File: config.mk
export PLATFORM = asap7
export DESIGN_NAME = wav_sample_pacer
export DESIGN_NICKNAME = d
export VERILOG_FILES = /design/src/rtl/wav_sample_pacer.sv
export SDC_FILE = /design/constraint.sdc
export NUM_CORES = 1
export LEC_CHECK = 0
export ABC_CLOCK_PERIOD_IN_PS = 640
export BUFFER_PORTS_ARGS = -buffer_cell BUFx2_ASAP7_75t_R
export CAP_MARGIN = 20
export CELL_PAD_IN_SITES_DETAIL_PLACEMENT = 0
export CELL_PAD_IN_SITES_GLOBAL_PLACEMENT = 1
export CORE_MARGIN = 1
export CORE_UTILIZATION = 47
export CORNER = TC
export DETAILED_ROUTE_END_ITERATION = 8
export GPL_ROUTABILITY_DRIVEN = 1
export PLACE_DENSITY_LB_ADDON = 0.1
export SLEW_MARGIN = 5
export SYNTH_ARGS = -nofsm -noshare
export SYNTH_HDL_FRONTEND = slang
export SYNTH_SLANG_ARGS = --single-unit
File: constraint.sdc
# times in ps, capacitances in fF
create_clock -name clk -period 640 [get_ports clk]
set_input_delay 32 -clock clk [delete_from_list [all_inputs] [get_ports clk]]
set_output_delay 32 -clock clk [all_outputs]
set_load 10 [all_outputs]
File: src/rtl/wav_sample_pacer.sv
// Paces stereo PCM frames out of the SD read FIFO at SAMPLE_RATE using a fractional
// phase accumulator; splits, attenuates and presents samples for the PDM modulators.
module wav_sample_pacer #(
  parameter int unsigned CLK_HZ      = 50_000_000,
  parameter int unsigned SAMPLE_RATE = 44_100
) (
  input  logic        clk,
  input  logic        rst_n,
  input  logic        play_en,
  input  logic        FIFO_PREFETCHED,
  input  logic [31:0] WAV_FILE_LEN,
  input  logic        fifo_rdempty,
  input  logic [31:0] q,
  output logic        FIFO_RD_EN,
  input  logic [2:0]  vol_shift,
  output logic [15:0] pcm_l,
  output logic [15:0] pcm_r,
  output logic [15:0] pcm_lu,
  output logic [15:0] pcm_ru,
  output logic        sample_valid,
  output logic        play_done,
  output logic [15:0] underrun_cnt
);

  typedef enum logic [1:0] {StIdle, StRun, StPause, StDone} state_e;

  state_e      state_q, state_d;
  logic [31:0] phase_q, phase_d;
  logic [32:0] phase_sum;
  logic        phase_wrap;
  logic [29:0] total_q, total_d;
  logic [29:0] frame_cnt_q, frame_cnt_d;
  logic        pop_q, pop_d;
  logic        urun_q, urun_d;
  logic        s2_pop_q, s2_urun_q;
  logic        valid_q, valid_d;
  logic [15:0] pcm_l_q, pcm_l_d, pcm_r_q, pcm_r_d;
  logic [15:0] urun_cnt_q, urun_cnt_d;

  logic        start_play;
  logic        last_popped;
  logic        last_delivered;
  logic        is_idle, is_run, is_done;
  logic        tick;

  assign start_play     = play_en && FIFO_PREFETCHED;
  assign last_popped    = (frame_cnt_q == total_q);
  // The final frame's sample_valid is the only pulse seen once every frame has been popped.
  assign last_delivered = last_popped && valid_q;

  // FSM: state register
  always_ff @(posedge clk or negedge rst_n) begin
    if (!rst_n) begin
      state_q <= StIdle;
    end else begin
      state_q <= state_d;
    end
  end

  // FSM: next state
  always_comb begin
    state_d = state_q;
    case (state_q)
      StIdle: begin
        if (start_play) begin
          state_d = (WAV_FILE_LEN[31:2] == 30'd0) ? StDone : StRun;
        end
      end
      StRun: begin
        if (last_delivered) begin
          state_d = StDone;
        end else if (!play_en) begin
          state_d = StPause;
        end
      end
      StPause: begin
        if (last_delivered) begin
          state_d = StDone;
        end else if (play_en) begin
          state_d = StRun;
        end
      end
      StDone:  state_d = StDone;
      default: state_d = StIdle;
    endcase
  end

  // FSM: outputs
  always_comb begin
    is_idle   = (state_q == StIdle);
    is_run    = (state_q == StRun);
    is_done   = (state_q == StDone);
    play_done = is_done;
  end

  // Rate generator
  assign phase_sum  = {1'b0, phase_q} + 33'(SAMPLE_RATE);
  assign phase_wrap = (phase_sum >= 33'(CLK_HZ));
  assign tick       = is_run && phase_wrap && !last_popped;

  always_comb begin
    phase_d = phase_q;
    if (is_idle) begin
      phase_d = 32'd0;
    end else if (is_run) begin
      phase_d = phase_wrap ? 32'(phase_sum - 33'(CLK_HZ)) : phase_sum[31:0];
    end
  end

  // Frame accounting and pop / underrun pipeline
  always_comb begin
    total_d     = total_q;
    frame_cnt_d = frame_cnt_q;
    urun_cnt_d  = urun_cnt_q;
    pop_d       = tick && !fifo_rdempty;
    urun_d      = tick && fifo_rdempty;
    if (is_idle && start_play) begin
      total_d = WAV_FILE_LEN[31:2];
    end
    if (pop_d) begin
      frame_cnt_d = frame_cnt_q + 30'd1;
    end
    if (urun_d && (urun_cnt_q != 16'hFFFF)) begin
      urun_cnt_d = urun_cnt_q + 16'd1;
    end
  end

  // Sample capture: q is valid the cycle after the pop strobe.
  always_comb begin
    valid_d = s2_pop_q || s2_urun_q;
    pcm_l_d = pcm_l_q;
    pcm_r_d = pcm_r_q;
    if (is_done) begin
      pcm_l_d = 16'd0;
      pcm_r_d = 16'd0;
    end else if (s2_pop_q) begin
      pcm_l_d = 16'($signed(q[31:16]) >>> vol_shift);
      pcm_r_d = 16'($signed(q[15:0]) >>> vol_shift);
    end
  end

  always_ff @(posedge clk or negedge rst_n) begin
    if (!rst_n) begin
      phase_q     <= 32'd0;
      total_q     <= 30'd0;
      frame_cnt_q <= 30'd0;
      pop_q       <= 1'b0;
      urun_q      <= 1'b0;
      s2_pop_q    <= 1'b0;
      s2_urun_q   <= 1'b0;
      valid_q     <= 1'b0;
      pcm_l_q     <= 16'd0;
      pcm_r_q     <= 16'd0;
      urun_cnt_q  <= 16'd0;
    end else begin
      phase_q     <= phase_d;
      total_q     <= total_d;
      frame_cnt_q <= frame_cnt_d;
      pop_q       <= pop_d;
      urun_q      <= urun_d;
      s2_pop_q    <= pop_q;
      s2_urun_q   <= urun_q;
      valid_q     <= valid_d;
      pcm_l_q     <= pcm_l_d;
      pcm_r_q     <= pcm_r_d;
      urun_cnt_q  <= urun_cnt_d;
    end
  end

  assign FIFO_RD_EN   = pop_q;
  assign sample_valid = valid_q;
  assign pcm_l        = pcm_l_q;
  assign pcm_r        = pcm_r_q;
  assign pcm_lu       = pcm_l_q ^ 16'h8000;
  assign pcm_ru       = pcm_r_q ^ 16'h8000;
  assign underrun_cnt = urun_cnt_q;

endmodule
# ---- Word-level counts from Yosys, hierarchy flattened
# Index checks and enable logic that the tools add are counted.
dict set report op_classes {
  mux 14
  eq_ne 8
  shifts 2
  reduce_logical 16
  order_cmp 1
  add_sub_neg 4
  bitwise_logic 2
}
# cell n
set ops {}
lappend ops {{$mux W32} 3}
lappend ops {{$mux W16} 4}
lappend ops {{$add A32 B16 Y33 const B} 1}
lappend ops {{$ge A33 B26 Y1 const B} 1}
lappend ops {{$sshr A16 B3 Y16} 2}
lappend ops {{$sub A32 B26 Y32 const B} 1}
lappend ops {{$add A30 B1 Y30 const B} 1}
lappend ops {{$eq A30 B30 Y1} 1}
lappend ops {{$logic_not A30 Y1} 1}
lappend ops {{$add A16 B1 Y16 const B} 1}
lappend ops {{$ne A16 B16 Y1 const B} 1}
lappend ops {{$mux W2} 6}
lappend ops {{$logic_and A1 B1 Y1} 8}
lappend ops {{$pmux W2 S4} 1}
lappend ops {{$ne A3 B3 Y1 const B} 2}
lappend ops {{$eq A2 B2 Y1 const B} 2}
lappend ops {{$reduce_bool A2 Y1} 2}
lappend ops {{$reduce_and A3 Y1} 1}
lappend ops {{$eq A2 B1 Y1 const B} 1}
lappend ops {{$logic_not A1 Y1} 2}
lappend ops {{$logic_not A2 Y1} 1}
lappend ops {{$ne A2 B2 Y1 const B} 1}
lappend ops {{$not A1 Y1} 2}
lappend ops {{$logic_or A1 B1 Y1} 1}
dict set report totals {
  word_cells 59
  ff_bits 147
  output_inout_bits 83
  in_bits 72
}

# ---- Depth between registers and ports, before layout
# Gate-level depths: netlist of the first run.
dict set report logic_depth {
  depth_word 6
  ltp_mapped 15
  mapped_depth_nobuf 10
}

# ---- Worst setup path after synthesis of the first run
# No wires, ideal clock.
dict set report synth_timing {
  kind {reg2reg}
  start {reg frame_cnt_q[1]}
  end {reg frame_cnt_q[28]}
  stages_incl_launch_ff 11
  t_arrival_ps 525.9
  slack_ps 95.2
  period_less_slack_ps 544.8
  t_required_ps 621.1
  n_path_buf 0
  setup_time_ps 18.9
  path_cell_list {DFFASRHQNx1 OR4x1 OR3x1 OR4x1 OR5x1 OR3x1 OR5x1 OR3x1 OR3x1 OR3x1 XOR2x2}
}
dict set report synth_between {
  elab_chain_len 4
  elab_cells_between_ends 5
  cone_classes {add/sub: 1; eq/ne: 1; reduce/logical: 3}
}
# item line
set synth_rtl {}
lappend synth_rtl {{start, declared} 32} ;# logic [29:0] frame_cnt_q, frame_cnt_d;
lappend synth_rtl {{start signal, assigned} 158} ;# frame_cnt_q <= frame_cnt_d;
lappend synth_rtl {{branches (longest 4 deep; another with $add A30 B1 Y30)} -}
# Several ways; the timed one is not identified.
# A chain may end at the register's enable or synchronous reset.

# ---- Worst setup path after layout of the first run
# Ends and elaborated chain as after synthesis.

==> out/metrics.csv, run 1 <==
stage,metric,value,unit
die,ios,155,
sta,period_minus_slack,589,ps
synthesis,ys_types,35,
clocking,clockBufferDepth,2,
synthesis,ys.flop_type,DFFASRHQNx1,
run_status,violations,negative hold slack,
die,die_x,19.2,um
routing,via_count,10600,
clocking,post_cts_resized,0,
global_route,first_global_vias,9711,
sta,rsz0062_at_grt,false,
sta,finalSetupTns,0,ps
clocking,numCtsBuffers,17,
power,peakVddDrop,2060,uV
die,start_util,47.8,%
global_route,grt_pass1_wl,4730,um
cells_and_area,seq_area,55.0,sq um
sta,relSlewSlack,21.6,%
routing,antenna_left,0,
clocking,worstSkewPairLatency,87,ps
sta,fin_crit_sh,92.0,%
power,power_leakage,136,nW
routing,dr.pass1.iters,4,
setup_path,cp-end-kind,register,
synthesis,synthCells,1026,
placed_design,gp_congestion,0.547,
synthesis,async_reset_ff_share,100,%
global_route,overflow,0,
cells_and_area,multi_input_area,72.8,sq um
cells_and_area,drive_gt1_share,38.8,%
synthesis,yosysMostFrequentCell,DFFASRHQNx1,
run_status,outcome,finished with violations,
routing,totalWireLength,2990,um
clocking,clock-root-buffer,BUFx4,
cells_and_area,nets,1427,
power,pwr_density_cell,3110,mW/mm^2
routing,drc_errors,0,
synthesis,synth-seq-area-share,39.3,%
die,core_area,292,sq um
synthesis,synth-warning-count,1,
setup_path,crit_fanout,7,
job,maxCapViolCount,0,
placed_design,placed_cells,1366,
clocking,clkTransAtPathRegs,18,ps
synthesis,yosysTopAreaCell,DFFASRHQNx1,
synthesis,synth_area,140,sq um
sta,fin_worst_skew,6.54,ps
die,die_h,19.2,um
cells_and_area,diodes,0,
placed_design,port_buffers,152,
cells_and_area,fill_cells,1617,
sta,finalHoldViolCount,1,
routing,wl_per_cell,2.00,um
routing,routed_via_density,7.09,
die,die-area,370,sq um
routing,drtIter0Drc,216,
sta,finalMaxSlewViolations,0,
sta,max_freq,1.70,GHz
clocking,cts_setup_buffers,0,
cells_and_area,syn2layout_area_growth,20.2,%
synthesis,netlist_top_cells_count,"DFFASRHQNx1 (145), INVx1 (113), AO21x1 (94)",
setup_path,arrival,654,ps
synthesis,synth_area_leaders,"DFFASRHQNx1 (39%), AO21x1 (5.9%), XOR2x2 (5.2%), OA211x2 (5.0%), BUFx2 (4.7%)",
clocking,h-tree-depth,4,
clocking,cts_tree,built,
setup_path,worstSetupPathType,register to register,
sta,max_slew.worst_pin.slew,251,ps
clocking,clock-sinks,145,
synthesis,synth_top_area_share,39.3,%
worst_hold_path,hold_class,input port to async pin,
setup_path,critPathLaunchType,register,
global_route,grt_max_degree,79,
placed_design,dp_hpwl,2090,um
die,fp-row-count,63,
sta,setup_viol,0,
sta,holdWs,-1.67,ps
power,finalPower,0.522,mW
synthesis,ys_ff_latch,145,
setup_path,cp_data_required_time,706,ps
global_route,track_usage,9.89,%
synthesis,synth.avg_cell_area,0.136,sq um
cells_and_area,final_cells,1494,
[flip-flops by register name (all words and copies together), names as in the netlist]
register	cells
pcm_l	16
FIFO_RD_EN	1
total_q	30
pcm_r	16
sample_valid	1
phase_q	30
s2_urun_q	1
urun_q	1
underrun_cnt	16
frame_cnt_q	30
state_q	2
s2_pop_q	1
[report_power, final]
part / internal [mW] / switching (mW) / total, mW
combinational: 0.0319 / 0.0358 / 0.0678
clock: 0.146 / 0.121 / 0.266
sequential: 0.184 / 0.00406 / 0.188
[area by class of cell]
type | instances | share of cell area, %
Clock buffer | 22 | 2.52
Clock inverter | 10 | 1.02
Inverter | 113 | 2.94
Multi-Input combinational cell | 672 | 43.3
Sequential cell | 145 | 32.7
Tap cell | 126 | 2.19
Tie cell | 145 | 3.77
Timing Repair Buffer | 261 | 11.5
[worst max-delay path, stage by stage (launching register included)]
cell and delay [ps]:
DFFASRHQNx1 80, OR4x1 54, OR3x1 43, OR4x1 53, OR5x1 60, OR3x1 47
OR5x1 73, OR3x1 47, OR3x1 37, OR3x1 35, XOR2x2 35
[layout by cell type, fill, tap and decap left out, types with 3 or more instances in the layout]
master         n
BUFx2        248
DFFASRHQNx1  145
TIEHIx1      145
INVx1        113
AO21x1        94
OA211x2       60
NOR2x1        59
NAND2x1       55
OR3x1         51
AND2x2        49
XOR2x2        45
OA21x2        31
OR4x1         30
XNOR2x2       28
OAI21x1       22
AOI21x1       19
BUFx10        19
OR2x2         18
AND3x1        18
OR5x1         15
OAI22x1       15
AND4x1        14
AOI211x1      14
BUFx3         11
AO32x1         8
AO221x1        5
AO22x1         5
AND5x1         4
AO211x2        4
NOR3x1         3
INVx5          3
[worst paths after layout]
kind	from	to	slack [ps]	depth (start not counted)
worst min-delay path	rst_n	underrun_cnt[5]$_DFFE_PN0P_	-2	3
max in group asynchronous	rst_n	frame_cnt_q[5]$_DFFE_PN0P_	481	4
min in group clk	play_en	state_q[0]$_DFFE_PN0P_	3	5
worst max-delay path	frame_cnt_q[1]$_DFFE_PN0P_	frame_cnt_q[28]$_DFFE_PN0P_	51	10
worst min register to register	urun_q$_DFF_PN0_	s2_urun_q$_DFF_PN0_	43	1
worst max register to register	frame_cnt_q[1]$_DFFE_PN0P_	frame_cnt_q[28]$_DFFE_PN0P_	51	10
[kinds of logic after synthesis]
| logic type | Yosys count | share of synthesized area (%) |
|---|---|---|
| AOI/OAI and AO/OA | 281 | 22.7 |
| xor gates and xnor gates | 73 | 8.38 |
| adders and majority gates | 1 | 0.0939 |
| buffers and inverters | 208 | 8.53 |
| DFF | 145 | 39.3 |
| other | 1 | 0.0313 |
| and+or+nand+nor | 317 | 20.9 |
[metrics by stage]
step	worst slack, ps	utilization (%)	area (sq um)
after floorplan	95.2	-	146
after global placement	70.0	53.1	155
after detailed placement	63.8	53.1	155
after CTS	55.3	57.4	168
after global routing	38.7	57.5	168
final	51.3	57.5	168
[metal layers]
| layer | vias up | global-route usage (%) | wire length (um) |
|---|---|---|---|
| M4 | 126 | 2.20 | 224 |
| M3 | 549 | 19.0 | 1410 |
| M1 | 4022 | - | - |
| M7 | - | 0 | 0 |
| M5 | 0 | 3.66 | 130 |
| M2 | 5896 | 23.8 | 1220 |
| M6 | 0 | 0 | 0 |
[what timing repair did]
| action | in CTS | in global routing |
|---|---|---|
| setup endpoints to repair | 0 | 0 |
| hold buffers | 92 | 4 |
| endpoints found under the hold margin | 96 | 4 |
Note: power is estimated with default switching activity, not from simulation.
==> inputs of run 2 (changes only) <==
- CORE_UTILIZATION: 47 -> 35
==> run 2 against run 1 <==
The run now ends clean; via count decreased by 1.0%; utilization decreased by 14 points; global-route usage decreased by 1.6 points; worst hold slack improved by 10 ps; clock skew decreased by 0.26 ps; clock power about the same; fmax increased by 0.67%.
==> out/metrics.csv, run 2 (synthesized netlist as in run 1, its figures left out) <==
stage,metric,value,unit,change
global_route,grt_pass1_wl,5090,um,+7.6%
power,p_switching,0.155,mW,-3.6%
power,pwr-share-clk,50.6,%,-0.4 points
global_route,first_global_vias,9959,,+2.6%
cells_and_area,final_cells,1528,,+2.3%
power,pwr_density_cell,3070,mW/mm^2,-1.3%
setup_path,arrival,653,ps,about the same
sta,finalHoldViolCount,0,,-1
cells_and_area,layout_top_registers,"frame_cnt_q: 30 flops, phase_q: 30 flops, total_q: 30 flops",,
power,sequentialPowerShare,36.3,%,+0.3 points
global_route,overflow,0,,unchanged
sta,max_freq,1.71,GHz,+0.67%
cells_and_area,diodes,0,,unchanged
clocking,numCtsBuffers,17,,unchanged
setup_path,worstSetupPathType,register to register,,
die,die-area,483,sq um,+30%
sta,period_minus_slack,585,ps,-3.95 ps
routing,wl_per_cell,2.14,um,+7.0%
die,fp-row-count,73,,+16%
cells_and_area,syn2layout_area_growth,21.2,%,
setup_path,cp_data_required_time,708,ps,+3 ps
clocking,worstSkewPairLatency,89,ps,+2 ps
clocking,holdBufCountCts,101,,+9.8%
die,core_area,393,sq um,+34%
die,start_util,35.6,%,-12 points
sta,setup_viol,0,,unchanged
power,switching_share,29.8,%,-0.94 points
clocking,clock-sinks,145,,unchanged
sta,rsz0062_at_grt,false,,
setup_path,crit_fanout,15,,+8
clocking,cts_setup_buffers,0,,unchanged
cells_and_area,layout_common_cells,"BUFx2 (254), DFFASRHQNx1 (145), TIEHIx1 (145), INVx1 (113), AO21x1 (94)",,
placed_design,gp_congestion,0.537,,-1.8%
cells_and_area,drive_gt1_share,39.4,%,+0.62 points
clocking,h-tree-depth,4,,unchanged
global_route,track_usage,8.33,%,-1.6 points
routing,via_count,10500,,-1.0%
clocking,clkTransAtPathRegs,16,ps,-2 ps
run_status,outcome,finished clean,,
sta,fin_worst_skew,6.29,ps,-0.256 ps
routing,totalWireLength,3270,um,+9.4%
clocking,clock-root-buffer,BUFx4,,
power,internal-power,0.365,mW,+0.84%
power,peakVddDrop,1360,uV,-34%
die,ios,155,,unchanged
placed_design,placed_cells,1394,,+2.0%
sta,finalMaxSlewViolations,0,,unchanged
die,die_h,22.0,um,+14%
power,pwr-share-comb,13.1,%,about the same
die,die_x,22.0,um,+14%
routing,routed_via_density,6.86,,-3.2%
setup_path,critPathLaunchType,register,,
job,maxCapViolCount,0,,unchanged
cells_and_area,nets,1441,,+0.98%
sta,max_slew.worst_pin.slew,217,ps,-34.2 ps
worst_hold_path,hold_class,input port to async pin,,
sta,finalSetupTns,0,ps,unchanged
routing,drtIter0Drc,239,,+11%
placed_design,port_buffers,152,,unchanged
global_route,grt_max_degree,82,,+3.8%
clocking,clockBufferDepth,2,,unchanged
setup_path,cp-end-kind,register,,
routing,antenna_left,0,,unchanged
sta,fin_crit_sh,91.4,%,-0.62 points
routing,dr.pass1.iters,4,,unchanged
clocking,cts_tree,built,,
placed_design,dp_hpwl,2370,um,+13%
power,power_leakage,138,nW,+1.8%
sta,relSlewSlack,32.2,%,+11 points
cells_and_area,final_common_cell,BUFx2,,
routing,drc_errors,0,,unchanged
## run 2: changes by cell type in the layout (fill, tap and decap cells not counted)
cell,delta
BUFx3,+8
BUFx2,+6
CKINVDCx6p67,-2
BUFx8,+3
BUFx10,-1
## run 2: critical path, cell delays in order, from the launching register on
cell	delay (ps)
DFFASRHQNx1	78
OR4x1	65
AO21x1	32
OA211x2	40
OR4x1	45
XNOR2x2	35
OR5x1	52
OA22x2	35
AO21x1	48
BUFx6f	37
OR5x1	51
XOR2x2	35
## run 2: layout make-up
cell class | count | area, sq um
Fill cell | 2112 | 223
Multi-Input combinational cell | 672 | 72.8
Sequential cell | 145 | 55.0
Timing Repair Buffer | 275 | 20.6
Tie cell | 145 | 6.34
Inverter | 113 | 4.94
Clock buffer | 24 | 4.45
Tap cell | 146 | 4.26
Clock inverter | 8 | 1.02
## run 2: power by group through the flow
stage                     logic (mW)  registers, mW  clock network (mW)
after floorplan               0.0425          0.192                   0
after global placement        0.0609          0.193                   0
final                         0.0682          0.188               0.263
after CTS                     0.0686          0.188               0.268
after detailed placement      0.0611          0.193                   0
after global routing          0.0726          0.188               0.277
## run 2: final timing paths
path,startpoint,endpoint,slack (ps),cells past startpoint
min in group clk,WAV_FILE_LEN[22],total_q[20]$_DFFE_PN0P_,11,4
hold / removal,rst_n,total_q[29]$_DFFE_PN0P_,9,5
hold reg to reg,urun_q$_DFF_PN0_,s2_urun_q$_DFF_PN0_,43,1
setup / recovery,phase_q[4]$_DFFE_PN0P_,frame_cnt_q[18]$_DFFE_PN0P_,55,11
setup reg to reg,phase_q[4]$_DFFE_PN0P_,frame_cnt_q[18]$_DFFE_PN0P_,55,11
max in group asynchronous,rst_n,phase_q[16]$_DFFE_PN0P_,547,5
## run 2: per-stage QoR
step	hold slack, ps	util (%)	total power [mW]	cell area [sq um]	setup WS (ps)
after floorplan	10.8	-	0.234	146	95.2
after global placement	47.5	39.8	0.254	156	65.2
after detailed placement	48.5	39.8	0.254	156	63.4
after CTS	1.21	43.1	0.525	169	54.3
after global routing	4.03	43.1	0.538	169	40.2
final	8.61	43.1	0.519	169	55.3
## run 2: layer usage
metal	up-vias	GRT usage (%)	wire, um
M7	-	0	0
M5	0	3.09	137
M3	403	16.3	1580
M4	125	2.29	183
M6	0	0	0
M2	5908	19.2	1370
M1	4050	-	-
